--- src/rtl/instr_fetch_unit_pkg.sv ---
// Shared fetch-stage definitions: widths, reset PC, PC step and FSM encoding.
package instr_fetch_unit_pkg;

    localparam int ADDR_W = 16;
    localparam int INST_W = 16;
    localparam logic [ADDR_W-1:0] RESET_PC = 16'h0000;
    localparam int PC_STEP = 2;

    typedef enum logic [1:0] {
        IDLE    = 2'd0,
        REQ     = 2'd1,
        DISCARD = 2'd2
    } fetch_state_e;

endpackage

--- src/rtl/fetch_out_buf.sv ---
// One-entry valid/ready holding register with load, flush and drain.
// Flush wins over load; a drain (valid & ready) empties the entry unless reloaded.
module fetch_out_buf #(
    parameter int DATA_W = 16,
    parameter int ADDR_W = 16
) (
    input  logic              clk,
    input  logic              rst_n,
    input  logic              load,
    input  logic [DATA_W-1:0] load_data,
    input  logic [ADDR_W-1:0] load_pc,
    input  logic              flush,
    input  logic              ready,
    output logic              valid,
    output logic [DATA_W-1:0] data,
    output logic [ADDR_W-1:0] pc
);

    // Entry state: flush clears, load fills, a completed transfer drains.
    always_ff @(posedge clk or negedge rst_n) begin
        if (!rst_n) begin
            valid <= 1'b0;
            data  <= '0;
            pc    <= '0;
        end else if (flush) begin
            // NOTE: sequential state uses <= so every register samples pre-edge values.
            valid <= 1'b0;
        end else if (load) begin
            valid <= 1'b1;
            data  <= load_data;
            pc    <= load_pc;
        end else if (valid && ready) begin
            valid <= 1'b0;
        end
    end

endmodule

--- src/rtl/instr_fetch_unit.sv ---
// Instruction fetch unit: owns the PC, issues one outstanding req/ack read at a
// time, and hands fetched words to the IR stage via a one-entry output buffer.
// Redirects reload the PC and squash any in-flight or buffered instruction.
module instr_fetch_unit #(
    parameter int                ADDR_W   = instr_fetch_unit_pkg::ADDR_W,
    parameter int                INST_W   = instr_fetch_unit_pkg::INST_W,
    parameter logic [ADDR_W-1:0] RESET_PC = instr_fetch_unit_pkg::RESET_PC,
    parameter int                PC_STEP  = instr_fetch_unit_pkg::PC_STEP
) (
    input  logic              clk,
    input  logic              rst_n,
    input  logic              fetch_en,
    output logic              mem_req,
    output logic [ADDR_W-1:0] mem_addr,
    input  logic              mem_ack,
    input  logic [INST_W-1:0] mem_rdata,
    output logic              inst_valid,
    input  logic              inst_ready,
    output logic [INST_W-1:0] inst_out,
    output logic [ADDR_W-1:0] inst_pc,
    input  logic              redirect_valid,
    input  logic [ADDR_W-1:0] redirect_pc
);

    import instr_fetch_unit_pkg::*;

    localparam logic [ADDR_W-1:0] STEP = ADDR_W'(PC_STEP);

    fetch_state_e      state;
    logic [ADDR_W-1:0] pc;
    logic              buf_free;
    logic              buf_load;

    // The buffer can take a new word if it is empty or draining at this edge.
    assign buf_free = !inst_valid || inst_ready;
    // Only an unsquashed ack in REQ delivers an instruction.
    assign buf_load = (state == REQ) && mem_ack && !redirect_valid;

    // Fetch FSM: request issue, handshake hold, and redirect squashing.
    always_ff @(posedge clk or negedge rst_n) begin
        if (!rst_n) begin
            state    <= IDLE;
            pc       <= RESET_PC;
            mem_req  <= 1'b0;
            mem_addr <= RESET_PC;
        end else begin
            case (state)
                IDLE: begin
                    if (redirect_valid) begin
                        pc <= redirect_pc;
                    end else if (fetch_en && buf_free) begin
                        state    <= REQ;
                        mem_req  <= 1'b1;
                        mem_addr <= pc;
                    end
                end
                REQ: begin
                    if (redirect_valid) begin
                        pc <= redirect_pc;
                        if (mem_ack) begin
                            mem_req <= 1'b0;
                            state   <= IDLE;
                        end else begin
                            // The handshake cannot be aborted; wait out the ack.
                            state <= DISCARD;
                        end
                    end else if (mem_ack) begin
                        pc      <= pc + STEP;
                        mem_req <= 1'b0;
                        state   <= IDLE;
                    end
                end
                DISCARD: begin
                    if (redirect_valid) begin
                        pc <= redirect_pc;
                    end
                    if (mem_ack) begin
                        mem_req <= 1'b0;
                        state   <= IDLE;
                    end
                end
                default: begin
                    state   <= IDLE;
                    mem_req <= 1'b0;
                end
            endcase
        end
    end

    fetch_out_buf #(
        .DATA_W (INST_W),
        .ADDR_W (ADDR_W)
    ) u_out_buf (
        .clk       (clk),
        .rst_n     (rst_n),
        .load      (buf_load),
        .load_data (mem_rdata),
        .load_pc   (mem_addr),
        .flush     (redirect_valid),
        .ready     (inst_ready),
        .valid     (inst_valid),
        .data      (inst_out),
        .pc        (inst_pc)
    );

endmodule
--- config.mk ---
export PLATFORM = asap7
export DESIGN_NAME = instr_fetch_unit
export DESIGN_NICKNAME = d
export VERILOG_FILES = /design/src/rtl/instr_fetch_unit_pkg.sv /design/src/rtl/fetch_out_buf.sv /design/src/rtl/instr_fetch_unit.sv
export SDC_FILE = /design/constraint.sdc
export NUM_CORES = 1
export LEC_CHECK = 0
export BUFFER_PORTS_ARGS = -buffer_cell BUFx4_ASAP7_75t_R
export CAP_MARGIN = 0
export CORE_UTILIZATION = 60
export CORNER = WC
export CTS_CLUSTER_SIZE = 30
export DETAILED_ROUTE_END_ITERATION = 6
export HOLD_SLACK_MARGIN = 6.0
export PLACE_DENSITY_LB_ADDON = 0.3
export SLEW_MARGIN = 20
export SYNTH_ARGS = -nofsm -noshare
export SYNTH_HDL_FRONTEND = slang
export SYNTH_SLANG_ARGS = --single-unit
--- constraint.sdc ---
# times in ps, capacitances in fF
create_clock -name clk -period 1250 [get_ports clk]
set_input_delay 250 -clock clk [delete_from_list [all_inputs] [get_ports clk]]
set_output_delay 250 -clock clk [all_outputs]
set_load 2 [all_outputs]
==> results of run 1 <==
==> synthesized netlist by cell type (4+ instances only) <==
cell,number,area [um^2]
AOI21x1,5,0.5832
AO21x1,22,1.925
OAI22x1,6,0.8748
OR3x1,10,0.8748
INVx1,65,2.843
OR2x2,5,0.4374
BUFx6f,5,0.7290
AND4x1,6,0.6124
AND2x2,19,1.662
BUFx2,15,1.094
OA211x2,8,0.9331
NOR2x1,6,0.5249
OR4x2,4,0.4666
NAND2x1,36,3.149
AND3x1,7,0.6124
OA21x2,33,3.368
DFFASRHQNx1,68,25.78
OAI21x1,5,0.5832
==> cell type report <==
cell class	count	area share [%]
clock buffer	12	1.833
clock inverter	3	0.3534
inverter	66	4.396
multi-input combinational	203	31.68
sequential	68	39.05
tap	68	3.004
tie	68	4.506
timing repair buffer	93	15.18
==> layer usage <==
layer | track usage [%] | vias to the layer above | wire, um | part of all wire (%)
M1 | - | 1421 | - | -
M2 | 21.62 | 1995 | 318 | 33
M3 | 18.50 | 317 | 463 | 48
M4 | 3.052 | 67 | 130 | 13
M5 | 4.231 | 0 | 50 | 5.2
M6 | 0 | 0 | 0 | 0
M7 | 0 | - | 0 | 0
==> state kept, by name, summed over array words and instances, names as in the netlist <==
signal / cells
u_out_buf.pc: 16
mem_addr: 16
state: 2
mem_req: 1
u_out_buf.data: 16
u_out_buf.valid: 1
pc: 16
==> stage by stage <==
| step | hold WS [ps] | setup WS (ps) | std cells | area, um^2 |
|---|---|---|---|---|
| 5_1_grt | 93.91 | 650.1 | 581 | 66.00 |
| 3_5_place_dp | 92.66 | 528.0 | 562 | 63.57 |
| 4_1_cts | 91.47 | 634.2 | 577 | 65.01 |
| 3_3_place_gp | 92.98 | 537.5 | 562 | 63.57 |
| 2_1_floorplan | 87.23 | 704.8 | 432 | 55.32 |
| 6_report | 91.84 | 653.5 | 581 | 66.00 |
==> logic make-up after synthesis <==
group	share of synthesized area, %
DFF	49.21
and+or+nand+nor	19.32
buffers and inverters	10.80
AOI/OAI and AO/OA	20.60
other	0.08350
==> report_power, final <==
group	total, W	switching [W]	internal [W]
registers	0.0000746	0.00000900	0.0000654
clock network	0.0000307	0.0000173	0.0000133
logic	0.0000674	0.0000297	0.0000373
total	0.000173	0.0000560	0.000116
==> final timing paths <==
| path | slack (ps) | end |
|---|---|---|
| worst max register to register | 689 | u_out_buf.data[2] |
| worst min-delay path | 92 | pc[5] |
| min in group asynchronous | 155 | pc[14] |
| worst min register to register | 92 | pc[5] |
| max in group asynchronous | 952 | u_out_buf.pc[13] |
| worst max-delay path | 654 | u_out_buf.data[2] |
==> worst register-to-register path: cells and delay by family (launching register included) <==
kind	cells	stage delay [ps]
buffers and inverters	3	164
AOI/OAI and AO/OA	1	23
DFF	1	151
and+or+nand+nor	3	200
==> flow_summary_export.csv, run 1 <==
group,metric,value,unit
drt,drc_errors,0,
sta,fin_skew,10.09,ps
die,initial_core_util,61.44,%
synthesis,syn_area_per_cell,0.1435,um^2
cts,cts_tree,"done",
power,irDropWorstVdd,0.001055,V
synthesis,ys_warn_count,1,
drt,vias,3800,
cts,cts_resized,0,
cts,clk_latency,96,ps
worst_setup_path,reg2reg_from,"state[0]",
worst_setup_path,max_stage_delay,88,ps
synthesis,ys_seq_area_share,49.21,%
cts,clock_sinks,68,
synthesis,synth_cell_types,38,
final_layout,multi_input_area,20.91,um^2
worst_setup_path,critPathBufInv,4,
die,coreArea,85.26,um^2
synthesis,synth_flop_cell,"DFFASRHQNx1",
sta,setup_viol,0,
final_layout,antenna_cells,0,
final_layout,layout-drive-gt1-share,36.26,%
worst_setup_path,path_class,"input port to flop",
cts,path_clk_slew,51,ps
worst_setup_path,slowest_stage,"AND3x1",
sta,fin_crit_sh,47.72,%
cts,cts_buffers,9,
drt,drt-total-wl,963,um
worst_hold_path,holdPathStages,1,
die,die_h,11.34,um
die,rows,34,
worst_setup_path,worstPathMaxFanout,21,
final_layout,final_nets,547,
cts,cts_max_path_buffers,2,
cts,h-tree-depth,3,
sta,max_slew_margin,28.85,%
worst_setup_path,ff2ff_path_depth,7,
worst_setup_path,critPathLaunchType,"input port",
synthesis,syn-instance-count,365,
status,status,"finished, final reports clean",
final_layout,regArea,25.78,um^2
drt,drtAntennaViolNets,0,
synthesis,netlist_area,52.39,um^2
worst_setup_path,crit_top_cell,"BUFx10",
placement,gp_congestion,0.5368,
final_layout,fill_cells,423,
sta,hold_violations,0,
sta,timing.fmax,1677,MHz
grt,grt_usage,9.576,%
worst_setup_path,crit_start,"redirect_valid",
die,die-area,128.7,um^2
grt,grt_pass1_wl,1553,um
synthesis,ys_async_sr_fraction,100.0,%
worst_setup_path,crit_cells,8,
cts,clk_root_buffer_cell,"BUFx2",
worst_setup_path,cp.required,1315,ps
power,power.leakage,639.7,nW
worst_hold_path,hp-class,"flop to flop",
final_layout,final_cell_mix,"BUFx4 (87), DFFASRHQNx1 (68), TIEHIx1 (68), INVx1 (65), NAND2x1 (36)",
drt,wl_per_cell,1.657,um
sta,finalSetupTns,0,ps
drt,viasPerCell,6.540,
sta,timing.final.crit_period,596.5,ps
final_layout,area_delta_synth_final,25.99,%
flow_run,maxCapViolations,0,
worst_setup_path,critPathArrivalTime,661,ps
drt,drtIter0Drc,100,
cts,post-cts-setup-buffers,0,
worst_setup_path,cp_top_family,"buffers and inverters",
placement,place_hpwl,714,um
worst_setup_path,cp-end-kind,"flop",
placement,portBuffers,87,
worst_hold_path,holdCritStartpoint,"pc[5]",
sta,worst_pin_slew,227.7,ps
grt,grt_pass1_vias,3515,
worst_setup_path,path_cells,"BUFx4 > NOR2x1 > AND3x1 > BUFx2 > BUFx10 > BUFx10 > AND2x2 > AO21x1",
power,power,0.0001727,W
cts,hold_buffers,0,
power,powerDensity,2616,nW/um^2
die,ios,88,
grt,grt-ovfl-total,0,
sta,grt_setup_unrepaired,"false",
drt,dr.pass1.iters,3,
sta,maxSlewViolCount,0,
synthesis,synth-seq-cells,68,
grt,grt_start_max_net_pins,69,
final_layout,layout_commonest_cell,"BUFx4",
final_layout,utilization,77.41,%
die,die_x,11.34,um
No activity file was read; power rests on OpenSTA's default activity.
==> run 2: changes to the inputs <==
--- a/config.mk
+++ b/config.mk
@@ -7,7 +7,7 @@
 export LEC_CHECK = 0
 export BUFFER_PORTS_ARGS = -buffer_cell BUFx4_ASAP7_75t_R
 export CAP_MARGIN = 0
-export CORE_UTILIZATION = 60
+export CORE_UTILIZATION = 50
 export CORNER = WC
 export CTS_CLUSTER_SIZE = 30
 export DETAILED_ROUTE_END_ITERATION = 6
==> constraint.sdc (replaced) <==
# times in ps, capacitances in fF
create_clock -name clk -period 485 [get_ports clk]
set_input_delay 97 -clock clk [delete_from_list [all_inputs] [get_ports clk]]
set_output_delay 97 -clock clk [all_outputs]
set_load 2 [all_outputs]
==> flow_summary_export.csv, run 2 (synthesis results as in run 1) <==
group,metric,value,unit
cts,hold_buffers,0,
placement,portBuffers,87,
die,coreArea,102.0,um^2
placement,place_hpwl,759.6,um
sta,worst_pin_slew,204.7,ps
sta,maxSlewViolCount,0,
grt,grt_start_max_net_pins,69,
worst_setup_path,regToRegSetupSlack,47,ps
final_layout,layout_commonest_cell,"BUFx4",
sta,timing.fmax,2282,MHz
final_layout,layout-drive-gt1-share,37.95,%
final_layout,area_delta_synth_final,28.03,%
worst_setup_path,reg2reg_from,"state[1]",
worst_setup_path,cp-end-kind,"flop",
placement,place_area,64.91,um^2
cts,path_clk_slew,54,ps
final_layout,final_cell_mix,"BUFx4 (87), DFFASRHQNx1 (68), TIEHIx1 (68), INVx1 (65), NAND2x1 (36)",
worst_setup_path,cp_top_family,"flip-flops",
cts,h-tree-depth,3,
die,die_h,12.24,um
worst_setup_path,path_class,"flop to flop",
drt,viasPerCell,6.363,
drt,wl_m3,476,um
flow_run,maxCapViolations,0,
die,die-area,149.7,um^2
final_layout,final_cell_area,67.07,um^2
cts,cts_resized,0,
drt,dr_wl_m4,104,um
worst_setup_path,worstPathMaxFanout,49,
worst_setup_path,slowest_stage,"DFFASRHQNx1",
drt,drc_errors,0,
drt,drtAntennaViolNets,0,
worst_hold_path,hp-class,"input port to async pin",
final_layout,final_nets,560,
grt,grt_pass1_wl,1647,um
final_layout,antenna_cells,0,
worst_setup_path,cp.required,555,ps
cts,cts_max_path_buffers,2,
cts,post-cts-setup-buffers,0,
worst_setup_path,critPathLaunchType,"flop",
worst_setup_path,critPathArrivalTime,508,ps
worst_setup_path,critPathBufInv,2,
drt,dr.pass1.iters,3,
sta,max_slew_margin,36.03,%
drt,vias,3824,
power,irDropWorstVdd,0.003205,V
sta,fin_skew,9.416,ps
drt,drt-m2-wl,366,um
cts,clk_root_buffer_cell,"BUFx2",
drt,drt-total-wl,1012,um
power,powerDensity,6700,nW/um^2
sta,fin_crit_sh,90.36,%
cts,cts_buffers,9,
drt,wl_per_cell,1.684,um
cts,clk_latency,96,ps
grt,grt_pass1_vias,3524,
die,rows,37,
cts,clock_sinks,68,
sta,grt_setup_unrepaired,"false",
placement,gp_congestion,0.5220,
sta,finalSetupTns,0,ps
die,ios,88,
grt,grt_usage,8.585,%
die,initial_core_util,51.38,%
sta,hold_ws,21.25,ps
drt,drtIter0Drc,122,
status,status,"finished, final reports clean",
worst_setup_path,max_stage_delay,135,ps
worst_setup_path,path_cells,"BUFx2 > AND3x1 > BUFx6f > AND2x2 > AO21x1",
sta,setup_viol,0,
die,die_x,12.24,um
sta,hold_violations,0,
power,power.leakage,645.1,nW
sta,timing.final.crit_period,438.2,ps
worst_setup_path,ff2ff_path_depth,5,
grt,grt-ovfl-total,0,
cts,cts_tree,"done",
worst_setup_path,worst_r2r_endpoint,"u_out_buf.data[13]",
==> run 2: worst register-to-register path, delay by kind of cell (launching register included) <==
kind                   cells  stage delay [ps]
flip-flops                 1              135
AO/OA/AOI/OAI              1               25
buffers and inverters      2              123
AND/OR/NAND/NOR            2              131
==> run 2: how the worst max path moves through the flow <==
stage,cells after the start,end,slack (ps),start
after floorplan,5,pc[13],71,pc[3]
final,5,u_out_buf.data[13],47,state[1]
after CTS,5,u_out_buf.data[3],52,state[1]
after global routing,5,u_out_buf.data[13],34,state[1]
after global placement,4,pc[13],62,pc[5]
after detailed placement,4,pc[13],57,pc[5]
==> run 2: power by group <==
part | internal [W] | switching [W] | total (W)
clock network | 0.0000358 | 0.0000450 | 0.0000808
logic | 0.0000985 | 0.0000833 | 0.000182
registers | 0.000169 | 0.0000176 | 0.000186
==> run 2: stage by stage <==
step	setup WS [ps]	util (%)	instances	power [W]
after floorplan	70.73	-	432	0.0003002
after global placement	61.68	63.66	582	0.0003699
after detailed placement	56.83	63.66	582	0.0003724
after CTS	52.25	65.14	598	0.0004506
after global routing	34.36	65.78	601	0.0004670
final	46.75	65.78	601	0.0004493
==> run 2: cell type report <==
cell class                      count  area (um^2)
Clock inverter                      3       0.2187
Sequential cell                    68        25.78
Tap cell                           74        2.158
Clock buffer                       13        1.283
Fill cell                         553        34.89
Inverter                           66        2.901
Timing Repair Buffer              106        10.85
Multi-Input combinational cell    203        20.91
Tie cell                           68        2.974
==> run 2: metal layers <==
layer  share of wire [%]  track usage (%)
M3                    47            16.05
M4                    10            2.620
M7                     0                0
M6                     0                0
M5                   6.3            4.146
M2                    36            19.76
